<file path="src/rtl/z16_writeback_unit.sv">
// z16_writeback_unit: writeback merge of ALU results and buffered loads into
// the single register-file write port, with starvation guard and an optional
// pending-load scoreboard (enabled by defining Z16_WB_SCOREBOARD_EN).
module z16_writeback_unit #(
  parameter int unsigned DATA_W       = 16,
  parameter int unsigned LDQ_DEPTH    = 2,
  parameter int unsigned STARVE_LIMIT = 3
) (
  input  logic              i_clk,
  input  logic              i_rst,
  input  logic              i_alu_valid,
  input  logic [3:0]        i_alu_rd_addr,
  input  logic [DATA_W-1:0] i_alu_data,
  output logic              o_alu_stall,
  input  logic              i_ld_valid,
  output logic              o_ld_ready,
  input  logic [3:0]        i_ld_rd_addr,
  input  logic [DATA_W-1:0] i_ld_data,
  input  logic              i_ld_issue_valid,
  input  logic [3:0]        i_ld_issue_addr,
  output logic [15:0]       o_busy,
  output logic [3:0]        o_rd_addr,
  output logic              o_rd_we,
  output logic [DATA_W-1:0] o_rd_data
);

  localparam int unsigned PTR_W = (LDQ_DEPTH > 1) ? $clog2(LDQ_DEPTH) : 1;
  localparam int unsigned CNT_W = PTR_W + 1;
  localparam int unsigned STV_W = $clog2(STARVE_LIMIT + 1);

  logic [3:0]        r_q_addr [LDQ_DEPTH];
  logic [DATA_W-1:0] r_q_data [LDQ_DEPTH];
  logic [PTR_W-1:0]  r_wr_ptr;
  logic [PTR_W-1:0]  r_rd_ptr;
  logic [CNT_W-1:0]  r_count;
  logic [STV_W-1:0]  r_starve;

  logic w_full;
  logic w_empty;
  logic w_push;
  logic w_pop;
  logic w_alu_win;
  logic [3:0]        w_head_addr;
  logic [DATA_W-1:0] w_head_data;

  assign w_full      = (r_count == CNT_W'(LDQ_DEPTH));
  assign w_empty     = (r_count == '0);
  assign w_head_addr = r_q_addr[r_rd_ptr];
  assign w_head_data = r_q_data[r_rd_ptr];

  // Ready depends only on occupancy; held low while in reset
  assign o_ld_ready = !i_rst && !w_full;
  assign w_push     = i_ld_valid && o_ld_ready;

  // Arbitration: ALU first unless the waiting load has been starved too long
  always_comb begin
    w_alu_win   = 1'b0;
    w_pop       = 1'b0;
    o_alu_stall = 1'b0;
    if (!i_rst) begin
      w_alu_win   = i_alu_valid && (r_starve < STV_W'(STARVE_LIMIT));
      w_pop       = !w_alu_win && !w_empty;
      o_alu_stall = i_alu_valid && !w_alu_win;
    end
  end

  // Load FIFO payload storage (no reset needed, validity tracked by r_count)
  always_ff @(posedge i_clk) begin
    if (w_push) begin
      r_q_addr[r_wr_ptr] <= i_ld_rd_addr;
      r_q_data[r_wr_ptr] <= i_ld_data;
    end
  end

  // FIFO pointers, occupancy and starvation counter
  always_ff @(posedge i_clk) begin
    if (i_rst) begin
      r_wr_ptr <= '0;
      r_rd_ptr <= '0;
      r_count  <= '0;
      r_starve <= '0;
    end else begin
      if (w_push) r_wr_ptr <= r_wr_ptr + PTR_W'(1);
      if (w_pop)  r_rd_ptr <= r_rd_ptr + PTR_W'(1);
      if (w_push && !w_pop)      r_count <= r_count + CNT_W'(1);
      else if (w_pop && !w_push) r_count <= r_count - CNT_W'(1);
      if (w_pop || w_empty)
        r_starve <= '0;
      else if (w_alu_win && (r_starve < STV_W'(STARVE_LIMIT)))
        r_starve <= r_starve + STV_W'(1);
    end
  end

  // Registered write port; destination r0 is consumed but never enabled
  always_ff @(posedge i_clk) begin
    if (i_rst) begin
      o_rd_addr <= '0;
      o_rd_we   <= 1'b0;
      o_rd_data <= '0;
    end else if (w_alu_win) begin
      o_rd_addr <= i_alu_rd_addr;
      o_rd_data <= i_alu_data;
      o_rd_we   <= (i_alu_rd_addr != 4'd0);
    end else if (w_pop) begin
      o_rd_addr <= w_head_addr;
      o_rd_data <= w_head_data;
      o_rd_we   <= (w_head_addr != 4'd0);
    end else begin
      o_rd_we   <= 1'b0;
    end
  end

`ifdef Z16_WB_SCOREBOARD_EN
  logic [15:0] r_busy;
  logic [15:0] w_set;
  logic [15:0] w_clr;

  // Set/clear masks; a new issue overrides a same-cycle clear
  always_comb begin
    w_set = '0;
    w_clr = '0;
    if (i_ld_issue_valid && (i_ld_issue_addr != 4'd0))
      w_set = 16'(1) << i_ld_issue_addr;
    if (w_pop)
      w_clr = 16'(1) << w_head_addr;
  end

  // Pending-load scoreboard; bit 0 is never set
  always_ff @(posedge i_clk) begin
    if (i_rst) r_busy <= '0;
    else       r_busy <= ((r_busy & ~w_clr) | w_set) & 16'hFFFE;
  end

  assign o_busy = r_busy;
`else
  logic w_unused_issue;
  assign w_unused_issue = ^{i_ld_issue_valid, i_ld_issue_addr};
  assign o_busy = '0;
`endif

endmodule

</file>
<file path="config.mk">
export PLATFORM = asap7
export DESIGN_NAME = z16_writeback_unit
export DESIGN_NICKNAME = d
export VERILOG_FILES = /design/src/rtl/z16_writeback_unit.sv
export SDC_FILE = /design/constraint.sdc
export NUM_CORES = 1
export LEC_CHECK = 0
export BUFFER_PORTS_ARGS = -buffer_cell BUFx2_ASAP7_75t_R
export CAP_MARGIN = 20
export CORE_AREA = 1.5 1.5 11.4 11.6
export CORNER = TC
export CTS_CLUSTER_DIAMETER = 5
export DETAILED_ROUTE_END_ITERATION = 10
export DIE_AREA = 0 0 12.9 13.1
export GPL_ROUTABILITY_DRIVEN = 1
export HOLD_SLACK_MARGIN = 12.0
export PLACE_DENSITY = 0.74
export SETUP_SLACK_MARGIN = 15.0
export SYNTH_ARGS = -nofsm -noshare
export SYNTH_HDL_FRONTEND = slang
export SYNTH_SLANG_ARGS = --single-unit
</file>
<file path="constraint.sdc">
# times in ps, capacitances in fF
create_clock -name i_clk -period 235 [get_ports i_clk]
set_input_delay 23.5 -clock i_clk [delete_from_list [all_inputs] [get_ports i_clk]]
set_output_delay 23.5 -clock i_clk [all_outputs]
set_load 2 [all_outputs]
</file>
<file path="asap7_excerpts/config.mk">
# Excerpt of asap7/config.mk
# A value set with ?= is a default, which the design's own settings replace.
export DONT_USE_CELLS          = *x1p*_ASAP7* *xp*_ASAP7*
export DONT_USE_CELLS          += SDF* ICG*
export MIN_ROUTING_LAYER       ?= M2
export MIN_CLK_ROUTING_LAYER   ?= M4
export MAX_ROUTING_LAYER       ?= M7
</file>
<file path="asap7_excerpts/tech.lef">
# Excerpt of asap7/lef/asap7_tech_1x_201209.lef
LAYER M1
  TYPE ROUTING ;
  DIRECTION VERTICAL ;
  PITCH 0.036 ;
  WIDTH 0.018 ;
END M1
LAYER M2
  TYPE ROUTING ;
  DIRECTION HORIZONTAL ;
  WIDTH 0.018 ;
  PITCH 0.045 0.036 ;
END M2
LAYER M3
  TYPE ROUTING ;
  DIRECTION VERTICAL ;
  PITCH 0.036 ;
  WIDTH 0.018 ;
END M3
LAYER M4
  TYPE ROUTING ;
  DIRECTION HORIZONTAL ;
  PITCH 0.048 ;
  WIDTH 0.024 ;
END M4
LAYER M5
  TYPE ROUTING ;
  DIRECTION VERTICAL ;
  PITCH 0.048 ;
  WIDTH 0.024 ;
END M5
LAYER M6
  TYPE ROUTING ;
  DIRECTION HORIZONTAL ;
  PITCH 0.064 ;
  WIDTH 0.032 ;
END M6
LAYER M7
  TYPE ROUTING ;
  DIRECTION VERTICAL ;
  PITCH 0.064 ;
  WIDTH 0.032 ;
  TYPE ROUTING ;
  DIRECTION VERTICAL ;
END M7
# Excerpt of asap7/lef/asap7sc7p5t_28_R_1x_220121a.lef
SITE asap7sc7p5t
  CLASS CORE ;
  SIZE 0.054 BY 0.270 ;
END asap7sc7p5t
</file>
<file path="asap7_excerpts/setRC.tcl">
# Excerpt of asap7/setRC.tcl
# Resistance in kohm and capacitance in fF, per um of wire. Final timing uses extracted values instead.
set_layer_rc -layer M2 -resistance 4.62311E-02 -capacitance 1.84542E-01
set_layer_rc -layer M3 -resistance 3.63251E-02 -capacitance 1.53955E-01
set_layer_rc -layer M4 -resistance 2.03083E-02 -capacitance 1.89434E-01
set_layer_rc -layer M5 -resistance 1.93005E-02 -capacitance 1.71593E-01
set_layer_rc -layer M6 -resistance 1.18619E-02 -capacitance 1.76146E-01
set_layer_rc -layer M7 -resistance 1.25311E-02 -capacitance 1.47030E-01
set_wire_rc -signal -resistance 3.23151E-02 -capacitance 1.73323E-01
set_wire_rc -clock -resistance 5.13971E-02 -capacitance 1.44549E-01
</file>
<file path="asap7_excerpts/cells.lib">
/* Excerpt of the cell library that the flow read, with its values unchanged. Cells: for some kinds
   of gate, the type with the most total area after synthesis (run 1). It also covers part of the
   worst setup path after layout (run 1). Some of that path's arcs have their delay table, with only
   the index points near the path's slews and loads. Of an arc's conditions, only those that set its
   delay on the path are kept. Further tables are examples, with their first few index points only.
   Units and nominal conditions, the same in each file, are given once. Other cells, attributes and
   tables are omitted. */
/* asap7/lib/NLDM/asap7sc7p5t_AO_RVT_TT_nldm_211120.lib.gz */
library (asap7sc7p5t_AO_RVT_TT_nldm_211120) {
  delay_model : table_lookup;
  capacitive_load_unit (1,ff);
  leakage_power_unit : "1pW";
  time_unit : "1ps";
  voltage_unit : "1V";
  nom_temperature : 25;
  nom_voltage : 0.7;
  operating_conditions (PVT_0P7V_25C) {
    process : 1;
    temperature : 25;
    voltage : 0.7;
  }
  lu_table_template (delay_template_7x7_x1) {
    variable_1 : input_net_transition;
    variable_2 : total_output_net_capacitance;
  }
  cell (AO21x1_ASAP7_75t_R) {
    area : 0.08748;
    leakage_power () {
      value : 121.333;
    }
    pin (Y) {
      direction : output;
      function : "(A1 * A2) + (B)";
      max_capacitance : 46.08;
    }
    pin (A1) {
      direction : input;
      capacitance : 0.556025;
    }
    pin (A2) {
      direction : input;
      capacitance : 0.57002;
    }
    pin (B) {
      direction : input;
      capacitance : 0.570737;
    }
  }
  cell (AOI21x1_ASAP7_75t_R) {
    area : 0.11664;
    pin (Y) {
      direction : output;
      function : "(!A1 * !B) + (!A2 * !B)";
      max_capacitance : 23.04;
      timing () {
        related_pin : "A2";
        timing_sense : negative_unate;
        timing_type : combinational;
        cell_rise (delay_template_7x7_x1) {
          index_1 ("5, 10");
          index_2 ("2.88, 5.76, 11.52");
          values ( \
            "18.6841, 29.846, 52.1161", \
            "20.0967, 31.2791, 53.5571" \
          );
        }
      }
    }
    pin (A1) {
      direction : input;
      capacitance : 1.11252;
    }
    pin (A2) {
      direction : input;
      capacitance : 0.963289;
    }
    pin (B) {
      direction : input;
      capacitance : 1.13437;
    }
  }
}
/* asap7/lib/NLDM/asap7sc7p5t_INVBUF_RVT_TT_nldm_220122.lib.gz */
library (asap7sc7p5t_INVBUF_RVT_TT_nldm_211120) {
  lu_table_template (delay_template_7x7_x1) {
    variable_1 : input_net_transition;
    variable_2 : total_output_net_capacitance;
  }
  cell (BUFx12f_ASAP7_75t_R) {
    area : 0.26244;
    pin (Y) {
      direction : output;
      function : "A";
      max_capacitance : 368.64;
      timing () {
        related_pin : "A";
        timing_sense : positive_unate;
        timing_type : combinational;
        cell_rise (delay_template_7x7_x1) {
          index_1 ("20, 40, 80");
          index_2 ("5.76, 11.52");
          values ( \
            "20.194, 22.7676", \
            "25.062, 27.7024", \
            "31.7529, 34.5034" \
          );
        }
      }
    }
    pin (A) {
      direction : input;
      capacitance : 2.34288;
    }
  }
  cell (BUFx6f_ASAP7_75t_R) {
    area : 0.1458;
    pin (Y) {
      direction : output;
      function : "A";
      max_capacitance : 184.32;
      timing () {
        related_pin : "A";
        timing_sense : positive_unate;
        timing_type : combinational;
        cell_rise (delay_template_7x7_x1) {
          index_1 ("10, 20, 40");
          index_2 ("2.88, 5.76, 11.52, 23.04");
          values ( \
            "16.4199, 18.8364, 23.095, 31.0416", \
            "19.7255, 22.1322, 26.3731, 34.3126", \
            "24.7103, 27.1907, 31.4782, 39.4574" \
          );
        }
      }
    }
    pin (A) {
      direction : input;
      capacitance : 1.20287;
    }
  }
}
/* asap7/lib/NLDM/asap7sc7p5t_OA_RVT_TT_nldm_211120.lib.gz */
library (asap7sc7p5t_OA_RVT_TT_nldm_211120) {
  lu_table_template (delay_template_7x7_x1) {
    variable_1 : input_net_transition;
    variable_2 : total_output_net_capacitance;
  }
  power_lut_template (power_template_7x7_x1) {
    variable_1 : input_transition_time;
    variable_2 : total_output_net_capacitance;
  }
  cell (OA211x2_ASAP7_75t_R) {
    area : 0.11664;
    leakage_power () {
      value : 158.446;
    }
    pin (Y) {
      direction : output;
      function : "(A1 * B * C) + (A2 * B * C)";
      max_capacitance : 92.16;
      timing () {
        related_pin : "B";
        timing_sense : positive_unate;
        timing_type : combinational;
        when : "(A1 * A2 * C)";
        cell_fall (delay_template_7x7_x1) {
          index_1 ("5, 10, 20");
          index_2 ("1.44, 2.88, 5.76");
          values ( \
            "35.09, 39.0991, 45.5272", \
            "36.8354, 40.8781, 47.2683", \
            "40.1358, 44.159, 50.5925" \
          );
        }
      }
      internal_power () {
        related_pin : "C";
        when : "(!A1 * A2 * B)";
        rise_power (power_template_7x7_x1) {
          index_1 ("5, 10, 20");
          index_2 ("1.44, 2.88, 5.76");
          values ( \
            "0.182451, 0.188444, 0.196101", \
            "0.18054, 0.186668, 0.194851", \
            "0.179179, 0.184837, 0.192528" \
          );
        }
      }
    }
    pin (A1) {
      direction : input;
      capacitance : 0.488092;
    }
    pin (A2) {
      direction : input;
      capacitance : 0.516908;
    }
    pin (B) {
      direction : input;
      capacitance : 0.393812;
    }
    pin (C) {
      direction : input;
      capacitance : 0.404454;
    }
  }
}
/* asap7/lib/NLDM/asap7sc7p5t_SEQ_RVT_TT_nldm_220123.lib */
library (asap7sc7p5t_SEQ_RVT_TT_nldm_220123) {
  lu_table_template (delay_template_7x7) {
    variable_1 : input_net_transition;
    variable_2 : total_output_net_capacitance;
  }
  power_lut_template (passive_power_template_7x1) {
    variable_1 : input_transition_time;
  }
  cell (DFFHQNx1_ASAP7_75t_R) {
    area : 0.2916;
    leakage_power () {
      value : 229.737;
    }
    pin (QN) {
      direction : output;
      function : "IQN";
      max_capacitance : 46.08;
      timing () {
        related_pin : "CLK";
        timing_sense : non_unate;
        timing_type : rising_edge;
        cell_fall (delay_template_7x7) {
          index_1 ("20, 40");
          index_2 ("1.44, 2.88, 5.76");
          values ( \
            "55.6394, 63.9543, 76.3841", \
            "61.2689, 69.5821, 82.014" \
          );
        }
      }
    }
    pin (CLK) {
      direction : input;
      capacitance : 0.474736;
      internal_power () {
        when : "(!D * !QN)";
        fall_power (passive_power_template_7x1) {
          index_1 ("5, 10");
          values ( \
            "0.573837, 0.570405" \
          );
        }
      }
    }
    pin (D) {
      direction : input;
      capacitance : 0.558822;
    }
    ff (IQN,IQNN) {
      clocked_on : "CLK";
      next_state : "!D";
    }
  }
}
/* asap7/lib/NLDM/asap7sc7p5t_SIMPLE_RVT_TT_nldm_211120.lib.gz */
library (asap7sc7p5t_SIMPLE_RVT_TT_nldm_211120) {
  lu_table_template (delay_template_7x7_x1) {
    variable_1 : input_net_transition;
    variable_2 : total_output_net_capacitance;
  }
  cell (AND3x1_ASAP7_75t_R) {
    area : 0.08748;
    leakage_power () {
      value : 100.76;
    }
    pin (Y) {
      direction : output;
      function : "(A * B * C)";
      max_capacitance : 46.08;
    }
    pin (A) {
      direction : input;
      capacitance : 0.589755;
    }
    pin (B) {
      direction : input;
      capacitance : 0.553015;
    }
    pin (C) {
      direction : input;
      capacitance : 0.55229;
    }
  }
  cell (NOR2x1_ASAP7_75t_R) {
    area : 0.08748;
    pin (Y) {
      direction : output;
      function : "(!A * !B)";
      max_capacitance : 46.08;
      timing () {
        related_pin : "B";
        timing_sense : negative_unate;
        timing_type : combinational;
        cell_fall (delay_template_7x7_x1) {
          index_1 ("10, 20");
          index_2 ("0.72, 1.44");
          values ( \
            "9.06089, 11.5417", \
            "11.6821, 14.8341" \
          );
        }
      }
    }
    pin (A) {
      direction : input;
      capacitance : 1.00136;
    }
    pin (B) {
      direction : input;
      capacitance : 1.01718;
    }
  }
  cell (OR3x1_ASAP7_75t_R) {
    area : 0.08748;
    pin (Y) {
      direction : output;
      function : "(A) + (B) + (C)";
      max_capacitance : 46.08;
      timing () {
        related_pin : "B";
        timing_sense : positive_unate;
        timing_type : combinational;
        cell_fall (delay_template_7x7_x1) {
          index_1 ("5, 10, 20, 40");
          index_2 ("0.72, 1.44, 2.88");
          values ( \
            "27.4302, 31.0292, 36.947", \
            "28.5706, 32.1562, 38.094", \
            "30.9661, 34.5532, 40.4876", \
            "35.4464, 39.0772, 45.0603" \
          );
        }
      }
    }
    pin (A) {
      direction : input;
      capacitance : 0.591509;
    }
    pin (B) {
      direction : input;
      capacitance : 0.553062;
    }
    pin (C) {
      direction : input;
      capacitance : 0.553348;
    }
  }
}
</file>
# == The excerpt's cells in the synthesized netlist (run 1) ==
# synth_cells_by_type
cell,n,total_area_um2
DFFHQNx1,68,19.829
OA211x2,38,4.432
AND3x1,45,3.937
AO21x1,41,3.587
NOR2x1,18,1.575
OR3x1,18,1.575
BUFx6f,2,0.292
AOI21x1,2,0.233
other types (15),157,10.804
total,389,46.262

# == Slew, load and delay along the final worst setup path (run 1) ==
# With extracted wires. A load is pins plus wire; the timer also models wire resistance, so a delay can differ from the table's value at that load.
# layout_launch
path_type,register -> register
launch_clk_at_ps,64.2
# layout_path_arcs
cell,arc,edge_in_out,input_wire_delay_ps,input_slew_ps,output_load_fF,cell_delay_ps,t_out_ps
DFFHQNx1,CLK -> QN,rise -> fall,0.0,37.5,2.32,65.5,129.6
BUFx3,A -> Y,fall -> fall,0.3,32.0,1.11,25.2,155.2
AOI21x1,A2 -> Y,fall -> rise,0.1,8.0,3.56,22.1,177.3
BUFx6f,A -> Y,rise -> rise,0.2,38.8,9.40,28.8,206.4
BUFx12f,A -> Y,rise -> rise,2.2,21.0,7.67,21.2,229.7
NOR2x1,B -> Y,rise -> fall,0.5,11.3,0.79,9.6,239.9
OR3x1,B -> Y,fall -> fall,0.1,14.7,0.58,29.0,269.0
OA211x2,B -> Y,fall -> fall,0.0,12.2,0.84,35.8,304.9
# layout_capture
arrival_time_ps,305.0
required_time_ps,298.0
setup_slack_ps,-6.9

==> results of run 1 <==
[layout make-up]
class | count | share of cell area
Multi-Input combinational cell | 207 | 0.321
Sequential cell | 68 | 0.314
Timing Repair Buffer | 188 | 0.244
Inverter | 71 | 0.0499
Tap cell | 72 | 0.0332
Clock buffer | 11 | 0.0185
Tie cell | 16 | 0.0111
Clock inverter | 5 | 0.00808
[worst max path at each step]
| stage | from | to |
|---|---|---|
| floorplan | r_count[0]$_SDFFE_PP0P_ | o_rd_data[9]$_SDFFE_PP0P_ |
| global placement | i_rst | o_rd_data[7]$_SDFFE_PP0P_ |
| detailed placement | i_rst | o_rd_data[12]$_SDFFE_PP0P_ |
| CTS | r_count[1]$_SDFFE_PP0P_ | r_wr_ptr$_SDFFE_PP0P_ |
| global route | r_count[1]$_SDFFE_PP0P_ | o_rd_data[11]$_SDFFE_PP0P_ |
| finish | r_count[1]$_SDFFE_PP0P_ | o_rd_data[12]$_SDFFE_PP0P_ |
[stage by stage]
step | total power [uW] | cells
5_1_grt | 975 | 638
3_5_place_dp | 680 | 517
6_report | 944 | 638
3_3_place_gp | 677 | 517
4_1_cts | 934 | 629
2_1_floorplan | 642 | 404
[per-layer routing]
layer | track usage | routed length [um] | up-vias
M1 | - | - | 1601
M2 | 0.162 | 399 | 1981
M3 | 0.143 | 472 | 209
M4 | 0.0198 | 87 | 49
M5 | 0.0320 | 55 | 0
M6 | 0 | 0 | 0
M7 | 0 | 0 | -
[critical path, delay by kind of cell (launching register included)]
family / cells / cell delay [ps]
buffers and inverters: 3 / 75
AO/OA/AOI/OAI: 2 / 58
AND/OR/NAND/NOR: 2 / 39
flip-flops: 1 / 65
[registers in the layout (all words and copies together) (netlist names), named ones only]
register	cells
o_rd_addr	4
o_rd_we	1
r_rd_ptr	1
r_q_data	32
o_rd_data	16
r_starve	2
r_count	2
r_q_addr	8
r_wr_ptr	1
[cells by family after synthesis]
family                 synth area share
buffers and inverters             0.141
XOR/XNOR                        0.00693
AO/OA/AOI/OAI                     0.199
other                          0.000945
AND/OR/NAND/NOR                   0.224
flip-flops                        0.429
[what timing repair did]
| item | in CTS | in global routing |
|---|---|---|
| pin swaps | 10 | 24 |
| resized for setup | 10 | 17 |
| gates cloned | 0 | 1 |
| endpoints found under the setup margin | 48 | 64 |
| setup buffers | 8 | 4 |
| hold buffers | 88 | 4 |
| endpoints found under the hold margin | 65 | 4 |
[synthesized netlist by cell type]
cell type  count  area (um2)
INVx1         71        3.11
DFFHQNx1      68        19.8
AND3x1        45        3.94
AO21x1        41        3.59
OA211x2       38        4.43
BUFx2         27        1.97
NAND2x1       23        2.01
NOR2x1        18        1.57
OR3x1         18        1.57
BUFx3         13        1.14
AND2x2         4       0.350
AO221x1        4       0.583
AND4x1         3       0.306
OR4x1          3       0.306
AND5x1         2       0.233
AOI21x1        2       0.233
BUFx6f         2       0.292
OAI21x1        2       0.233
AO32x1         1       0.117
OR2x2          1      0.0875
TIELOx1        1      0.0437
XNOR2x2        1       0.160
XOR2x2         1       0.160
[power by group]
part	switching, uW	internal (uW)	total [uW]
Clock	139	97.8	237
Sequential	30.9	430	461
Combinational	110	135	246
[layout by cell type, fill, tap and decap left out, drive strengths merged]
cell and n:
OR2 1, XNOR2 1, AND4 3, AND2 4
AOI21 2, OAI21 2, BUF 199, AND5 2
OR3 18, DFFHQN 68, AO32 1, AO221 4
AO21 41, INV 76, NOR2 18, XOR2 1
TIELO 16, AND3 45, NAND2 23, OA211 38
OR4 3
==> metrics.csv, run 1 <==
metric;value;unit
status;finished, violations left;
failing checks;setup timing;
setup ws final;-6.93;ps
Slew HR;0.678;
Residual DRC;0;
Die ar.;169;um2
Reg2Reg Depth;7;
vias;3840;
Reg clk slew, reported paths;37;ps
Clock Latency Late Sink;67;ps
WL final;1010;um
Core Area;96.1;um2
Final TNS setup;-186;ps
r2r startpoint;r_count[1]$_SDFFE_PP0P_;
worst path cell trace;BUFx3 > AOI21x1 > BUFx6f > BUFx12f > NOR2x1 > OR3x1 > OA211x2;
gr usage total;0.0729;
RSZ-0062 raised after global routing;true;
Post-DP HPWL;708;um
LEAKAGE;0.0576;uW
Max-Cap Viols;0;
grt ovf;0;
Critical Path Start Type;flop;
Worst Path Class, Setup;flop to flop;
Post-Synthesis Cell Area;46.3;um2
FF-to-FF End;o_rd_data[12]$_SDFFE_PP0P_;
Sinks on Clock Net;68;
Hold Path Class;input port to flop;
Synth warnings;1;
H-tree depth;3;
antenna fix cells;0;
pre-CTS WS;3.06;ps
CP Capture Type;flop;
Cells on Worst Hold Path;5;
CP peak stage delay;65;ps
Starting Density;0.482;
HP Start;i_rst;
slowest cell on the critical path;DFFHQNx1;
synth unique cells;23;
endpoints failing setup;46;
# port buffers;66;
vias in the first global route;3624;
Die Ht;13.1;um
fraction of layout cells with a size suffix above 1;0.452;
CTS tree;done;
Worst Path Arrival;305;ps
post-layout min period;242;ps
clk_skew;7.27;ps
Post-DP Area;52.3;um2
power per cell area;14900;mW/mm2
Mapped Cells;389;
crit path max fanout;6;
vias per cell;6.02;
WHS Endpoint;r_count[1]$_SDFFE_PP0P_;
first-pass GRT wire length;1620;um
# nets final;610;
post-synthesis sequential area ratio;0.429;
Worst VDD drop;4480;uV
Syn-to-layout area delta;36.5;%
largest net degree at the start of global routing;37;
syn_area_per_cell;0.119;um2
final core utilization;0.658;
area occupied by multi-input gates;20.3;um2
WHS;17.4;ps
Seq cells post-synth;68;
Final Hold Vio Count;0;
chip width;12.9;um
fmax;4130;MHz
CTS buffer count;9;
Finished Cell Area;63.2;um2
routed len/inst;1.59;um
RD Place Congestion;0.515;
Slew Viols, Final;0;
Routed Antenna Nets;0;
Std-Cell Rows;36;
Slew @ Worst Pin;103;ps
Final period util;1.03;
# fillers;506;
Ports;88;
CTS max path bufs;2;
FF-to-FF setup slack;-7;ps
cell at the root of the clock tree;BUFx2;
CP Data Required Time;298;ps
drt pass-1 iters;4;
register area;19.8;um2
initial DRC count;110;
(Power assumes the default switching activity.)
==> inputs of run 2 (changes only) <==
--- a/config.mk
+++ b/config.mk
@@ -15,6 +15,7 @@
 export GPL_ROUTABILITY_DRIVEN = 1
 export HOLD_SLACK_MARGIN = 12.0
 export PLACE_DENSITY = 0.74
+export REMOVE_ABC_BUFFERS = 1
 export SETUP_SLACK_MARGIN = 15.0
 export SYNTH_ARGS = -nofsm -noshare
 export SYNTH_HDL_FRONTEND = slang
==> metrics.csv, run 2 (synthesized netlist as in run 1, its figures left out) <==
metric;value;unit
Final period util;1.01;
Starting Density;0.482;
endpoints failing setup;10;
Reg clk slew, reported paths;33;ps
WL final;1030;um
Overall Power;891;uW
Slew @ Worst Pin;119;ps
Finished Cell Area;62.3;um2
routed len/inst;1.62;um
max reg flops;32;
Std-Cell Rows;36;
Syn-to-layout area delta;34.7;%
CTS buffer count;9;
H-tree depth;3;
fmax;4200;MHz
vias;3882;
Largest regs;r_q_data (32), o_rd_data (16), r_q_addr (8);
r2r startpoint;r_count[1]$_SDFFE_PP0P_;
vias per cell;6.11;
Slew Viols, Final;0;
first-pass GRT wire length;1640;um
chip width;12.9;um
antenna fix cells;0;
status;finished, violations left;
CP Data Required Time;293;ps
# nets final;608;
Worst Path Class, Setup;flop to flop;
Sinks on Clock Net;68;
crit path max fanout;14;
vias in the first global route;3759;
crit path capture;o_rd_data[4]$_SDFFE_PP0P_;
cell at the root of the clock tree;BUFx2;
power per cell area;14300;mW/mm2
Critical Path Start Type;flop;
Largest Register;r_q_data;
Die Ht;13.1;um
Residual DRC;0;
Final TNS setup;-12.0;ps
Core Area;96.1;um2
Worst VDD drop;5540;uV
# port buffers;66;
RD Place Congestion;0.531;
failing checks;setup timing;
Routed Antenna Nets;0;
CP Capture Type;flop;
CTS tree;done;
M3 WL;495;um
Max-Cap Viols;0;
wl on M2;377;um
largest net degree at the start of global routing;22;
Reg2Reg Depth;6;
RSZ-0062 raised after global routing;true;
Final Hold Vio Count;0;
Ports;88;
post-layout min period;238;ps
grt ovf;0;
routed wl M4;104;um
fraction of layout cells with a size suffix above 1;0.448;
Hold Path Class;input port to flop;
FF-to-FF End;o_rd_data[4]$_SDFFE_PP0P_;
CTS max path bufs;2;
commonest non-fill, non-tap cell in the layout;BUFx2;
Slew HR;0.627;
initial DRC count;110;
LEAKAGE;0.0562;uW
setup ws final;-3.05;ps
Post-DP Area;52.7;um2
gr usage total;0.0735;
drt pass-1 iters;3;
Worst Path Arrival;296;ps
Setup crit start;r_count[1]$_SDFFE_PP0P_;
clk_skew;6.10;ps
most frequent cells in the layout;161 x BUFx2, 69 x INVx1, 68 x DFFHQNx1, 45 x AND3x1, 41 x AO21x1;
Clock Latency Late Sink;61;ps
Die ar.;169;um2
FF-to-FF setup slack;-3;ps
Post-DP HPWL;688;um
## run 2: changes by cell type in the layout (fill, tap and decap cells not counted), sizes merged
cell | before | now
INV | 76 | 72
BUF | 199 | 200
## run 2: per-stage QoR
step / instances / worst slack [ps] / utilization / hold WS, ps
floorplan: 362 / -109 / - / 18.2
global placement: 523 / 14.8 / 0.549 / 44.5
detailed placement: 523 / 11.4 / 0.549 / 45.0
CTS: 631 / -1.64 / 0.638 / 14.2
global route: 635 / -7.91 / 0.649 / 15.4
finish: 635 / -3.05 / 0.649 / 16.7
## run 2: final cells by class
cell class                      count  area [um2]
Sequential cell                    68        19.8
Clock inverter                      1      0.0729
Inverter                           71        3.13
Fill cell                         511        33.8
Clock buffer                       14        1.15
Tie cell                           16       0.700
Tap cell                           72        2.10
Multi-Input combinational cell    207        20.2
Timing Repair Buffer              186        15.1
## run 2: worst min-delay path by stage
stage / start / to / slack, ps / cells past startpoint
2_1_floorplan: i_rst / r_count[1]$_SDFFE_PP0P_ / 18 / 1
3_3_place_gp: i_rst / r_count[1]$_SDFFE_PP0P_ / 45 / 2
3_5_place_dp: i_rst / r_count[1]$_SDFFE_PP0P_ / 45 / 2
4_1_cts: i_alu_valid / r_starve[1]$_SDFFE_PP0P_ / 14 / 4
5_1_grt: i_alu_valid / r_starve[0]$_SDFFE_PP0P_ / 15 / 4
6_report: i_alu_valid / r_starve[1]$_SDFFE_PP0P_ / 17 / 4
## run 2: metal layers
layer / up-vias / share of wire / GRT usage
M7: - / 0 / 0
M5: 0 / 0.047 / 0.0286
M3: 224 / 0.48 / 0.149
M6: 0 / 0 / 0
M1: 1596 / - / -
M4: 48 / 0.10 / 0.0233
M2: 2014 / 0.37 / 0.158
## run 2: power by group
part	switching (uW)	total, uW	internal (uW)
clock	115	186	71.3
combinational	109	243	133
sequential	31.1	462	431
total	255	891	636
## run 2: what timing repair did
action | CTS | global route
pin swaps | 2 | 37
setup buffers | 7 | 0
hold buffers | 86 | 0
cloned | 0 | 4
setup endpoints to repair | 23 | 61
endpoints found under the hold margin | 65 | 0
resized for setup | 12 | 22
## run 2: worst max-delay path, stage by stage, from the launching register on
cell	delay, ps
DFFHQNx1	61
BUFx3	22
AOI21x1	15
BUFx6f	27
OA211x2	40
OR3x1	29
OA211x2	36
